[config.mk]
export PLATFORM = asap7
export DESIGN_NAME = apb_regfile_slave
export DESIGN_NICKNAME = d
export VERILOG_FILES = /design/src/rtl/apb_regfile_pkg.sv /design/src/rtl/apb_access_decode.sv /design/src/rtl/apb_regfile_slave.sv
export SDC_FILE = /design/constraint.sdc
export NUM_CORES = 1
export LEC_CHECK = 0
export BUFFER_PORTS_ARGS = -buffer_cell BUFx2_ASAP7_75t_R
export CAP_MARGIN = 25
export CORE_ASPECT_RATIO = 0.8
export CORE_MARGIN = 1.2
export CORE_UTILIZATION = 45
export CORNER = TC
export DETAILED_ROUTE_END_ITERATION = 10
export GPL_ROUTABILITY_DRIVEN = 0
export GPL_TIMING_DRIVEN = 0
export SLEW_MARGIN = 30
export SYNTH_ARGS = -nofsm -noshare
export SYNTH_HDL_FRONTEND = slang
export SYNTH_SLANG_ARGS = --single-unit
[constraint.sdc]
# times in ps, capacitances in fF
create_clock -name p_clk -period 455 [get_ports p_clk]
set_input_delay 22.75 -clock p_clk [delete_from_list [all_inputs] [get_ports p_clk]]
set_output_delay 22.75 -clock p_clk [all_outputs]
set_load 0.5 [all_outputs]
[src/rtl/apb_regfile_pkg.sv]
// Shared types for the APB register-file completer: FSM states, register
// access attributes and the wait-state counter width.
package apb_regfile_pkg;

    typedef enum logic [1:0] {
        IDLE   = 2'd0,
        SETUP  = 2'd1,
        ACCESS = 2'd2
    } apb_state_e;

    typedef enum logic [1:0] {
        ATTR_RW    = 2'd0,
        ATTR_RO    = 2'd1,
        ATTR_WO    = 2'd2,
        ATTR_FIXED = 2'd3
    } reg_attr_e;

    // Wide enough for the largest wait-state setting (15).
    localparam int WAIT_CNT_W = 4;

endpackage

[src/rtl/apb_access_decode.sv]
// Combinational address/attribute decode: resolves a register's access
// attribute and whether the requested access is an error. No latency, no backpressure.
module apb_access_decode
    import apb_regfile_pkg::*;
#(
    parameter int               DEPTH      = 8,
    parameter int               ADDR_W     = 3,
    parameter int               STRB_W     = 4,
    parameter logic [DEPTH-1:0] RO_MASK    = '0,
    parameter logic [DEPTH-1:0] WO_MASK    = '0,
    parameter logic [DEPTH-1:0] FIXED_MASK = '0
) (
    input  logic [ADDR_W-1:0] addr,
    input  logic              write,
    input  logic [STRB_W-1:0] strb,
    output reg_attr_e         attr,
    output logic              err
);

    logic out_of_range;

    // Only a non-power-of-two DEPTH leaves unused address codes.
    generate
        if ((1 << ADDR_W) > DEPTH) begin : g_range
            assign out_of_range = (addr >= ADDR_W'(DEPTH));
        end else begin : g_full
            assign out_of_range = 1'b0;
        end
    endgenerate

    // A register flagged both RO and WO resolves to RO.
    always_comb begin
        attr = ATTR_RW;
        if (!out_of_range) begin
            if (FIXED_MASK[addr])   attr = ATTR_FIXED;
            else if (RO_MASK[addr]) attr = ATTR_RO;
            else if (WO_MASK[addr]) attr = ATTR_WO;
        end
    end

    always_comb begin
        err = 1'b0;
        if (out_of_range)
            err = 1'b1;
        else if (write)
            err = (attr == ATTR_RO) || (attr == ATTR_FIXED);
        else
            err = (attr == ATTR_WO) || (strb != '0);
    end

endmodule

[src/rtl/apb_regfile_slave.sv]
// APB completer over a DEPTH x DATA_W register file; APB_STRB_EN adds byte strobes.
// Transfer takes 2+WAIT_CYCLES cycles; the requester is stalled by p_ready low during wait states.
module apb_regfile_slave
    import apb_regfile_pkg::*;
#(
    parameter int                DATA_W      = 32,
    parameter int                DEPTH       = 8,
    parameter int                ADDR_W      = (DEPTH > 1) ? $clog2(DEPTH) : 1,
    parameter int                WAIT_CYCLES = 0,
    parameter logic [DEPTH-1:0]  RO_MASK     = '0,
    parameter logic [DEPTH-1:0]  WO_MASK     = '0,
    parameter logic [DEPTH-1:0]  FIXED_MASK  = '0,
    parameter logic [DATA_W-1:0] FIXED_VALUE = DATA_W'(19)
) (
    input  logic                  p_clk,
    input  logic                  p_reset,
    input  logic                  p_sel,
    input  logic                  p_enable,
    input  logic                  p_write,
    input  logic [ADDR_W-1:0]     p_addr,
    input  logic [DATA_W-1:0]     p_w_data,
`ifdef APB_STRB_EN
    input  logic [DATA_W/8-1:0]   p_strb,
`endif
    output logic                  p_ready,
    output logic [DATA_W-1:0]     p_r_data,
    output logic                  p_slv_err
);

    localparam int                    STRB_W    = DATA_W / 8;
    localparam logic [WAIT_CNT_W-1:0] WAIT_LAST = WAIT_CNT_W'(WAIT_CYCLES);

    apb_state_e              state_q, state_d;
    logic [WAIT_CNT_W-1:0]   wait_cnt_q;
    logic                    s_write_q, s_err_q;
    logic [ADDR_W-1:0]       s_addr_q;
    logic [DATA_W-1:0]       s_wdata_q;
    logic [STRB_W-1:0]       s_lanes_q;
    logic [DATA_W-1:0]       regs_q [DEPTH];
    logic [DATA_W-1:0]       rd_dat_q, rd_next;
    logic [STRB_W-1:0]       dec_strb, wr_lanes;
    reg_attr_e               dec_attr;
    logic                    dec_err, sample, commit;

`ifdef APB_STRB_EN
    assign dec_strb = p_strb;
    assign wr_lanes = p_strb;
`else
    assign dec_strb = '0;
    assign wr_lanes = '1;
`endif

    apb_access_decode #(
        .DEPTH      (DEPTH),
        .ADDR_W     (ADDR_W),
        .STRB_W     (STRB_W),
        .RO_MASK    (RO_MASK),
        .WO_MASK    (WO_MASK),
        .FIXED_MASK (FIXED_MASK)
    ) u_decode (
        .addr  (p_addr),
        .write (p_write),
        .strb  (dec_strb),
        .attr  (dec_attr),
        .err   (dec_err)
    );

    assign sample = (state_q == SETUP) && p_sel;
    assign commit = p_ready && s_write_q && !s_err_q;

    always_comb begin
        state_d = state_q;
        case (state_q)
            IDLE:    if (p_sel && !p_enable) state_d = SETUP;
            SETUP:   state_d = p_sel ? ACCESS : IDLE;
            ACCESS: begin
                if (!p_sel)       state_d = IDLE;
                else if (p_ready) state_d = p_enable ? IDLE : SETUP;
            end
            default: state_d = IDLE;
        endcase
    end

    // Outputs come from registered state only, so no input reaches them combinationally.
    always_comb begin
        p_ready   = 1'b0;
        p_slv_err = 1'b0;
        if (state_q == ACCESS && wait_cnt_q == WAIT_LAST) begin
            p_ready   = 1'b1;
            p_slv_err = s_err_q;
        end
    end

    always_comb begin
        rd_next = '0;
        if (!dec_err)
            rd_next = (dec_attr == ATTR_FIXED) ? FIXED_VALUE : regs_q[p_addr];
    end

    always_ff @(posedge p_clk) begin
        if (p_reset) begin
            state_q    <= IDLE;
            wait_cnt_q <= '0;
            s_write_q  <= 1'b0;
            s_err_q    <= 1'b0;
            s_addr_q   <= '0;
            s_wdata_q  <= '0;
            s_lanes_q  <= '0;
            rd_dat_q   <= '0;
            for (int i = 0; i < DEPTH; i++) regs_q[i] <= '0;
        end else begin
            state_q <= state_d;
            if (state_q == ACCESS && !p_ready)
                wait_cnt_q <= wait_cnt_q + WAIT_CNT_W'(1);
            else
                wait_cnt_q <= '0;
            if (sample) begin
                s_write_q <= p_write;
                s_err_q   <= dec_err;
                s_addr_q  <= p_addr;
                s_wdata_q <= p_w_data;
                s_lanes_q <= wr_lanes;
                if (!p_write) rd_dat_q <= rd_next;
            end
            if (commit) begin
                for (int b = 0; b < STRB_W; b++)
                    if (s_lanes_q[b]) regs_q[s_addr_q][8*b +: 8] <= s_wdata_q[8*b +: 8];
            end
        end
    end

    assign p_r_data = rd_dat_q;

endmodule

Word level (Yosys, flattened, before mapping)
Memories as Yosys holds them, arrays and structs flattened.
Index checks and enable logic that the tools add are counted.
- register bits after elaboration: 76
- latch bits: 0
- RAM bits: 256
- bits in read-only memories: 8
- output and inout port bits: 34
- memories: 2
- add/subtract/negate cells: 1
- multiply operators: 0
- div/mod/pow operators: 0
- order comparisons: 1
- eq/ne operators: 7
- shifts and indexed selects: 0
- muxes and demuxes: 34
- bitwise logic cells: 2
- reductions and logical operators: 16
- memories (name ; depth ; bits a word ; rd ports ; clocked after memory_dff ; write ports ; RTL line ; RTL):
    regs_q ; 8 ; 32 ; 1 ; 0 ; 8 ; apb_regfile_slave.sv:39 ; logic [DATA_W-1:0] regs_q [DEPTH];
    (name not given) ; 8 ; 1 ; 1 ; 0 ; 0 ; apb_access_decode.sv:35 ; if (FIXED_MASK[addr]) attr = ATTR_FIXED;
- operator list (kind ; count):
    $mux 32 ; 3
    $reduce_or 32->1 ; 1
    $mux 1 ; 23
    $mux 2 ; 5
    $eq 2x2->1 const B ; 3
    $logic_and 1x1->1 ; 6
    $pmux 2 s3 ; 1
    $add 4x1->4 const B ; 1
    $eq 2x1->1 const B ; 2
    $logic_not 4->1 ; 1
    $lt 3x4->1 const B ; 1
    $mux 4 ; 1
    $reduce_and 2->1 ; 2
    $logic_not 1->1 ; 3
    $mux 3 ; 1
    $ne 3x3->1 const B ; 1
    $logic_not 2->1 ; 1
    $ne 2x2->1 const B ; 1
    $not 1->1 ; 2
    $reduce_or 2->1 ; 1
    $logic_or 1x1->1 ; 1

Longest topological paths before layout
Gate-level depths: netlist of run 1.
- depth in word-level cells: 10
- depth in mapped cells: 7
- gate-level depth less buffers: 5

Hierarchy
A second synthesis of run 1 with hierarchy kept.
- cells, all modules: 1607
- area, all modules: 222.491 um2
- by module, submodules not included (module ; instances ; cells an instance ; area an instance (um2) ; sequential area each (um2)):
    apb_regfile_slave ; 1 ; 1601 ; 222.010 ; 96.811
    apb_access_decode ; 1 ; 6 ; 0.481 ; 0.000

Worst setup path before layout of run 1
Ideal clock, no wire load.
- kind: register to register
- from: reg wait_cnt_q[0]
- to: mem regs_q[5][10]
- data arrival time: 242.2 ps
- required time: 433.4 ps
- path slack: 191.1 ps
- cell stages (with the launch flop): 8
- path buffers: 2
- period minus slack after synthesis: 263.9 ps
- path through: DFFHQNx1 -> AND4x1 -> AND3x2 -> BUFx12f -> AND2x4 -> NAND2x2 -> BUFx6f -> OAI21x1
- RTL lines (element ; RTL line ; RTL):
    start: declaration ; apb_regfile_slave.sv:34 ; logic [WAIT_CNT_W-1:0] wait_cnt_q;
    start signal: assignment ; apb_regfile_slave.sv:114 ; wait_cnt_q <= wait_cnt_q + WAIT_CNT_W'(1);
    end: declaration ; apb_regfile_slave.sv:39 ;

Worst setup path after layout of run 1
- from: reg wait_cnt_q[0]
- to: out p_ready
- longest elaborated chain between the ends: 3
- RTL lines (element ; RTL line ; RTL):
    $logic_not 4->1 ; apb_regfile_slave.sv:88 ; if (state_q == ACCESS && wait_cnt_q == WAIT_LAST) begin
    $logic_and 1x1->1 ; apb_regfile_slave.sv:88 ;
    $mux 1 ; apb_regfile_slave.sv:88 ;
    end: declaration ; apb_regfile_slave.sv:25 ; output logic p_ready,
Every way passes these cells.

==> impl_metrics.yaml, run 1 <==
synth:
  synth_ff_type: "DFFHQNx1"
  netlist_top_cells_count: "DFFHQNx1 (331), OR3x1 (259), OAI21x1 (257)"
  yosysTopAreaCell: "DFFHQNx1"
  synth-seq-cells: 331
  async_reset_ff_frac: 0
  synth_top_area_frac: 0.442
  syn_area_um2: 219
  synth_area_per_cell_um2: 0.135
  synth_area_leaders: "DFFHQNx1 (44%), OAI21x1 (14%), OR3x1 (10%)"
  yosysUniqueCellTypes: 32
  ys_seq_area_frac: 0.442
  synth_warnings: 1
  synth_nets: 1656
  syn_inst: 1616
  yosysMostFrequentCell: "DFFHQNx1"
finish:
  utilization: 0.509
  antennaDiodeCount: 0
  final_nets: 1853
  area_delta_synth_final_pct: 11.2
  fin_cells: 1969
  drive_above_1_share: 0.327
timing:
  setup_viol: 0
  relSlewSlack: 0.728
  fmax_mhz: 3280
  fin_worst_skew_ps: 8.70
  fin_ws_ps: 150
  hold_viol_final: 0
  min_period_ps: 305
  tns_ps: 0
  finalCritPeriodShare: 0.671
  tightest_slew_ps: 87.1
  slew_violations: 0
  rsz0062_at_grt: "no"
route:
  drt-initial-drc-count: 328
  vias_per_cell: 8.31
  drtPass1Iterations: 4
  routed_wirelength_um: 6110
  drc_errors: 0
  num_vias: 16400
  wire_per_inst_um: 3.10
  ant_nets: 0
placed_design:
  dp_slack_ps: 165
  dp_hpwl_um: 4210
  port_buffers: 71
  place_inst: 1831
clock_network:
  cts_resized: 0
  worstSkewPairLatency_ps: 91
  cts_num_sinks: 331
  clk_pin_slew_worst_paths_ps: 18
  cts_setup_buffers: 0
  cts_max_level: 1
  clock-root-buffer: "BUFx8"
  cts_tree: "done"
  hold_buffers: 105
  numCtsBuffers: 19
  clk_path_buf_depth: 3
power_and_ir_drop:
  p_per_area_nw_per_um2: 6700
  p_leak_nw: 236
  peakVddDrop_uv: 2780
floorplan:
  die_w_um: 27.0
  core_area_um2: 478
  start_util: 0.458
  ios: 74
  die_h_um: 22.1
  dieArea_um2: 598
  rows: 72
setup_path:
  start_kind: "register"
  required_ps: 432
  end_kind: "primary output"
  worstPathArrival_ps: 282
  path_max_fanout: 10
  path_class: "register to primary output"
job:
  maxCapViolations: 0
run_status:
  status: "finished, final reports clean"
grt:
  grt_pass1_vias: 14100
  overflow: 0
  grt_use_total: 0.120
  grt_pass1_wl_um: 8690
  grt_max_degree: 25
worst_hold_path:
  hp-class: "input port to register"
critical path, cell delays in order, from the launching register on:
cell and delay [ps]:
DFFHQNx1 68, AND4x1 41, AND3x2 37, BUFx12f 23, BUFx2 20
cells by family (layout without fill, tap and decap cells):
family	after synthesis	count (layout)	synth area share
compound gates	466	466	0.252
xor+xnor	2	2	0.00147
buf+inv	322	531	0.0989
flops	331	331	0.442
other cells	1	1	0.000200
simple gates	494	494	0.206
power by group:
group          total (mW)  internal, mW  switching (mW)  leakage, nW
Combinational       0.134        0.0536          0.0801          153
Sequential          0.870         0.868         0.00178         72.4
Clock               0.624         0.316           0.308         10.8
metal layers:
| metal | part of all wire | wire length [um] | up-vias | GRT usage |
|---|---|---|---|---|
| M2 | 0.42 | 2580 | 9256 | 0.310 |
| M5 | 0.014 | 87 | 0 | 0.0104 |
| M7 | 0 | 0 | - | 0 |
| M4 | 0.12 | 741 | 85 | 0.0406 |
| M3 | 0.44 | 2690 | 1092 | 0.225 |
| M1 | - | - | 5937 | - |
| M6 | 0 | 0 | 0 | 0 |
worst paths after layout:
path	start	endpoint	slack, ps	cells after the start
worst max-delay path	wait_cnt_q[0]$_SDFF_PP0_	p_ready	150	4
worst min-delay path	p_sel	state_q[0]$_SDFFE_PP0P_	5	5
worst min register to register	s_lanes_q[0]$_SDFFE_PP0P_	s_lanes_q[0]$_SDFFE_PP0P_	59	1
worst max register to register	wait_cnt_q[0]$_SDFF_PP0_	regs_q[5][17]$_SDFFCE_PN0P_	157	7
cells in the final DEF, fill, tap and decap left out, types with 20 or more instances in the layout:
cell type,instances
OR4x1,32
AND2x2,20
BUFx2,284
OR3x1,259
AO22x1,21
DFFHQNx1,331
OAI21x1,257
BUFx6f,20
OA211x2,163
NAND2x1,145
BUFx3,37
INVx1,150
registers in the layout, indices dropped and copies added (netlist names):
signal / cells
wait_cnt_q: 4
s_lanes_q: 1
s_wdata_q: 32
s_write_q: 1
s_addr_q: 3
state_q: 2
regs_q: 256
p_r_data: 32
final cells by class:
cell class,count,area [um^2]
multi-input combinational,962,100
tie,1,0.0437
fill,2429,235
sequential,331,96.5
clock buffer,30,6.98
timing repair buffer,176,12.8
inverter,151,6.62
buffer,171,15.0
tap,144,4.20
clock inverter,3,0.467
metrics by stage:
step / instance area (um^2) / power [mW] / hold slack (ps)
4_1_cts: 243 / 1.63 / 3.01
6_report: 243 / 1.63 / 5.06
2_1_floorplan: 219 / 0.987 / 29.5
5_1_grt: 243 / 1.66 / 1.59
3_5_place_dp: 228 / 1.02 / 48.5
3_3_place_gp: 228 / 1.02 / 48.5
Power figures use the tool's default switching activity.
==> inputs of run 2 (changes only) <==
==> constraint.sdc (replaced) <==
# times in ps, capacitances in fF
create_clock -name p_clk -period 295 [get_ports p_clk]
set_input_delay 14.75 -clock p_clk [delete_from_list [all_inputs] [get_ports p_clk]]
set_output_delay 14.75 -clock p_clk [all_outputs]
set_load 0.5 [all_outputs]
==> run 2 against run 1 <==
Compared with the run above:
- global-route usage about the same
- sequential power increased by 54%
- count of clock-buffer cells in the layout unchanged
- clock power increased by 54%
==> impl_metrics.yaml, run 2 (same netlist as run 1, synthesis figures left out) <==
setup_path:
  required_ps: 373
  cp_cell_sequence: "INVx1 -> AND2x2 -> NAND2x1 -> BUFx3 -> OAI21x1"
  cpPeakStageDelay_ps: 86
  end_kind: "register"
  start_kind: "register"
  path_buf_inv: 2
  path_max_fanout: 10
  path_class: "register to register"
  worstPathArrival_ps: 366
  cp_top_family: "buffers and inverters"
  slowest_stage: "DFFHQNx1"
timing:
  fin_worst_skew_ps: 8.56
  tightest_slew_ps: 83.1
  fmax_mhz: 3470
  finalCritPeriodShare: 0.976
  setup_viol: 0
  tns_ps: 0
  rsz0062_at_grt: "no"
  slew_violations: 0
  min_period_ps: 288
  relSlewSlack: 0.740
  hold_viol_final: 0
clock_network:
  worstSkewPairLatency_ps: 91
  clk_path_buf_depth: 3
  cts_max_level: 1
  clock-root-buffer: "BUFx8"
  clk_pin_slew_worst_paths_ps: 17
  cts_tree: "done"
  cts_num_sinks: 331
  numCtsBuffers: 19
worst_hold_path:
  hp-class: "input port to register"
floorplan:
  die_w_um: 27.0
  rows: 72
  start_util: 0.458
  dieArea_um2: 598
  core_area_um2: 478
  die_h_um: 22.1
  ios: 74
route:
  drt-initial-drc-count: 317
  drtPass1Iterations: 4
  vias_per_cell: 8.27
  num_vias: 16300
  routed_wirelength_um: 6110
  wl_m4_um: 751
  drc_errors: 0
  wl_m3_um: 2710
  ant_nets: 0
  wire_per_inst_um: 3.09
  wl_m2_um: 2570
finish:
  fill_cells: 2432
  mostFrequentLayoutCells: "DFFHQNx1 (331), BUFx2 (286), OR3x1 (259), OAI21x1 (257), OA211x2 (163)"
  largest_register: "regs_q"
  final_common_cell: "DFFHQNx1"
  drive_above_1_share: 0.329
  largest_reg_flops: 256
  area_delta_synth_final_pct: 11.4
  final_nets: 1859
  antennaDiodeCount: 0
power_and_ir_drop:
  p_per_area_nw_per_um2: 10300
  p_leak_nw: 237
  power_mw: 2.51
  peakVddDrop_uv: 4000
grt:
  overflow: 0
  grt_pass1_wl_um: 8710
  grt_use_total: 0.120
  grt_max_degree: 25
  grt_pass1_vias: 14100
job:
  maxCapViolations: 0
placed_design:
  dp_hpwl_um: 4210
  port_buffers: 71
run_status:
  status: "finished, final reports clean"
==> run 2: changes by cell type in the layout (fill, tap and decap cells not counted) <==
cell	change
BUFx3	+4
BUFx2	+2
==> run 2: layout make-up <==
cell class | instances | area [um^2] | share of cell area
tap | 144 | 4.20 | 0.0172
clock inverter | 3 | 0.467 | 0.00192
multi-input combinational | 962 | 100 | 0.412
inverter | 151 | 6.62 | 0.0272
buffer | 171 | 15.0 | 0.0617
tie | 1 | 0.0437 | 0.000180
sequential | 331 | 96.5 | 0.396
clock buffer | 30 | 6.98 | 0.0287
timing repair buffer | 182 | 13.3 | 0.0546
==> run 2: routing by layer <==
layer / GRT usage / share of wire
M2: 0.310 / 0.42
M5: 0.0104 / 0.013
M7: 0 / 0
M3: 0.225 / 0.44
M4: 0.0406 / 0.12
M6: 0 / 0
==> run 2: worst paths after layout <==
path                                      end  slack, ps  depth (start not counted)                 startpoint
hold reg to reg     s_lanes_q[0]$_SDFFE_PP0P_         59                          1  s_lanes_q[0]$_SDFFE_PP0P_
setup reg to reg  regs_q[6][16]$_SDFFCE_PN0P_          7                          5   s_addr_q[1]$_SDFFE_PP0P_
hold / removal       p_r_data[3]$_SDFFE_PP0P_          7                          5                    p_write
setup / recovery  regs_q[6][16]$_SDFFCE_PN0P_          7                          5   s_addr_q[1]$_SDFFE_PP0P_
==> run 2: report_power, final <==
part / internal, mW / switching (mW) / leakage, nW
registers: 1.34 / 0.00273 / 72.4
logic: 0.0831 / 0.124 / 154
clock network: 0.488 / 0.474 / 10.8
total: 1.91 / 0.601 / 237
==> run 2: stage by stage <==
step,cells,setup WS (ps),hold slack [ps],instance area [um^2],utilization
after floorplan,1616,31.1,21.5,219,-
after detailed placement,1831,4.90,40.5,228,0.477
after global routing,1975,0.984,3.01,244,0.510
after CTS,1974,3.69,3.28,243,0.510
final,1975,7.07,7.14,244,0.510
after global placement,1831,5.94,40.5,228,0.477
==> run 2: worst reg2reg max path: cells and delay by family, from the launching register on <==
family | cells | stage delay, ps
simple gates | 2 | 79
buf+inv | 2 | 91
flops | 1 | 86
compound gates | 1 | 21
==> run 2: timing repair <==
| item | 4_1_cts | 5_1_grt |
|---|---|---|
| hold buffers | 108 | 0 |
| gates resized for setup | 0 | 1 |
| hold endpoints to repair | 39 | 0 |
| setup buffers | 2 | 1 |
| setup endpoints to repair | 3 | 14 |
==> inputs of run 3 (changes only) <==
--- a/config.mk
+++ b/config.mk
@@ -5,6 +5,7 @@
 export SDC_FILE = /design/constraint.sdc
 export NUM_CORES = 1
 export LEC_CHECK = 0
+export ABC_AREA = 1
 export BUFFER_PORTS_ARGS = -buffer_cell BUFx2_ASAP7_75t_R
 export CAP_MARGIN = 25
 export CORE_ASPECT_RATIO = 0.8
==> run 3 against run 2 <==
Compared with the run above:
- register-to-register slack worse by 2 ps
- synthesized cell count up 8.3%
- global-route usage down 0.57 points
- hold slack better by 3.5 ps
- synthesized area up 6.0%
- die area up 5.4%
==> impl_metrics.yaml, run 3 <==
route:
  drc_errors: 0
  num_vias: 16000
  wire_per_inst_um: 2.75
  wl_m2_um: 2610
  routed_wirelength_um: 6010
  vias_per_cell: 7.32
  drt-initial-drc-count: 223
  wl_m4_um: 507
  drtPass1Iterations: 4
  wl_m3_um: 2780
  ant_nets: 0
timing:
  fin_worst_skew_ps: 9.19
  tightest_slew_ps: 134
  relSlewSlack: 0.581
  hold_slack_ps: 10.6
  hold_viol_final: 0
  setup_viol: 0
  tns_ps: 0
  rsz0062_at_grt: "yes"
  fmax_mhz: 3440
  finalCritPeriodShare: 0.984
  slew_violations: 0
  fin_ws_ps: 4.70
  min_period_ps: 290
setup_path:
  rr_endpoint: "regs_q[1][20]$_SDFFCE_PN0P_"
  end_kind: "register"
  worstPathArrival_ps: 362
  crit_path_end: "regs_q[1][20]$_SDFFCE_PN0P_"
  slowest_stage: "DFFHQNx1"
  cpPeakStageDelay_ps: 79
  r2r_cells: 7
  required_ps: 367
  path_class: "register to register"
  path_max_fanout: 10
  critical_path.most_common_cell: "NAND2x1"
  timing.rr.start: "s_addr_q[0]$_SDFFE_PP0P_"
  start_kind: "register"
  startpoint: "s_addr_q[0]$_SDFFE_PP0P_"
  reg2reg_setup_slack_ps: 5
  cp_cell_sequence: "INVx1 -> NAND2x1 -> INVx1 -> AOI21x1 -> BUFx4f -> NAND2x1 -> NAND2x1"
placed_design:
  dp_slack_ps: -0.692
  port_buffers: 71
  dp_hpwl_um: 4210
power_and_ir_drop:
  p_switching_mw: 0.650
  intPower_mw: 1.94
  peakVddDrop_uv: 4380
  p_per_area_nw_per_um2: 9910
  p_seq_frac: 0.520
  p_leak_nw: 235
  pwr-share-comb: 0.109
  swShare: 0.252
  power_frac_clock: 0.371
finish:
  drive_above_1_share: 0.268
  largest_reg_flops: 256
  multi_input_area_um2: 119
  fill_cells: 2733
  final_nets: 2027
  largest_register: "regs_q"
  antennaDiodeCount: 0
  final-seq-area_um2: 96.5
  final_common_cell: "NAND2x1"
  mostFrequentLayoutCells: "NAND2x1 (378), DFFHQNx1 (331), BUFx2 (286), OAI21x1 (267), INVx1 (145)"
  area_delta_synth_final_pct: 12.7
run_status:
  status: "finished, final reports clean"
grt:
  grt_pass1_vias: 14300
  overflow: 0
  grt_max_degree: 24
  grt_use_total: 0.114
  grt_pass1_wl_um: 8720
synth:
  netlist_top_cells_count: "NAND2x1 (379), DFFHQNx1 (331), OAI21x1 (267)"
  async_reset_ff_frac: 0
  syn_inst: 1750
  synth_ff_type: "DFFHQNx1"
  synth_area_per_cell_um2: 0.132
  synth_nets: 1790
  ys_seq_area_frac: 0.417
  yosysMostFrequentCell: "NAND2x1"
  yosysTopAreaCell: "DFFHQNx1"
  synth_area_leaders: "DFFHQNx1 (42%), NAND2x1 (14%), OAI21x1 (13%)"
  yosysUniqueCellTypes: 27
  syn_area_um2: 232
  synth_top_area_frac: 0.417
  synth-seq-cells: 331
  synth_warnings: 1
clock_network:
  numCtsBuffers: 19
  clk_path_buf_depth: 3
  cts_num_sinks: 331
  cts_tree: "done"
  clk_pin_slew_worst_paths_ps: 17
  clock-root-buffer: "BUFx8"
  cts_max_level: 1
  worstSkewPairLatency_ps: 91
floorplan:
  start_util: 0.458
  die_h_um: 22.7
  dieArea_um2: 630
  rows: 74
  die_w_um: 27.8
  ios: 74
  core_area_um2: 506
job:
  maxCapViolations: 0
worst_hold_path:
  hp-class: "input port to register"
==> run 3: kinds of logic (layout without fill, tap and decap cells) <==
| logic type | Yosys count | after routing | synth area share |
|---|---|---|---|
| compound gates | 623 | 623 | 0.291 |
| simple gates | 521 | 521 | 0.219 |
| xor+xnor | 1 | 1 | 0.000692 |
| flops | 331 | 331 | 0.417 |
| other cells | 1 | 1 | 0.000189 |
| buf+inv | 273 | 519 | 0.0726 |
==> run 3: stage by stage <==
| step | cell area (um^2) | total power [mW] | cells | utilization |
|---|---|---|---|---|
| floorplan | 232 | 1.58 | 1750 | - |
| global placement | 242 | 1.64 | 2007 | 0.479 |
| detailed placement | 242 | 1.64 | 2007 | 0.479 |
| CTS | 259 | 2.59 | 2175 | 0.513 |
| global route | 261 | 2.64 | 2182 | 0.516 |
| finish | 261 | 2.59 | 2182 | 0.516 |
==> run 3: how the worst min path moves through the flow <==
stage          cells after the start                         end          from
2_1_floorplan                      1     state_q[1]$_SDFFE_PP0P_         p_sel
3_3_place_gp                       2   s_wdata_q[3]$_SDFFE_PP0P_   p_w_data[3]
3_5_place_dp                       2  s_wdata_q[31]$_SDFFE_PP0P_  p_w_data[31]
4_1_cts                            6    p_r_data[4]$_SDFFE_PP0P_     p_addr[2]
5_1_grt                            6    p_r_data[3]$_SDFFE_PP0P_     p_addr[2]
6_report                           6    p_r_data[4]$_SDFFE_PP0P_     p_addr[2]
==> run 3: final cells by class <==
cell class	count	share of cell area
clock inverters	2	0.000670
multi-input cells	1145	0.455
flip-flops and latches	331	0.370
plain buffers	126	0.0416
clock buffers	28	0.0265
well taps	186	0.0208
inverters	147	0.0247
tie cells	1	0.000168
repair buffers	216	0.0610
==> run 3: metal layers <==
metal | vias up | global-route usage | part of all wire
M1 | 6158 | - | -
M6 | 0 | 0.0000978 | 0.00083
M7 | - | 0 | 0
M2 | 8969 | 0.292 | 0.43
M5 | 2 | 0.0125 | 0.017
M3 | 752 | 0.226 | 0.46
M4 | 86 | 0.0255 | 0.084
==> run 3: timing repair <==
action | 4_1_cts | 5_1_grt
gates resized for setup | 2 | 23
hold buffers | 138 | 0
cloned | 0 | 1
hold endpoints to repair | 39 | 0
setup endpoints to repair | 24 | 245
pin swaps | 0 | 3
setup buffers | 0 | 6
==> run 3: power by group through the flow <==
stage / registers, mW / clock network (mW) / logic (mW)
3_5_place_dp: 1.39 / 0 / 0.251
5_1_grt: 1.34 / 1.00 / 0.293
6_report: 1.34 / 0.959 / 0.282
2_1_floorplan: 1.39 / 0 / 0.192
4_1_cts: 1.35 / 0.961 / 0.279
3_3_place_gp: 1.39 / 0 / 0.250
==> run 3: worst max-delay path: cells and delay by family (launching register included) <==
| family | cells | cell delay (ps) |
|---|---|---|
| buf+inv | 3 | 92 |
| flops | 1 | 79 |
| simple gates | 3 | 60 |
| compound gates | 1 | 29 |
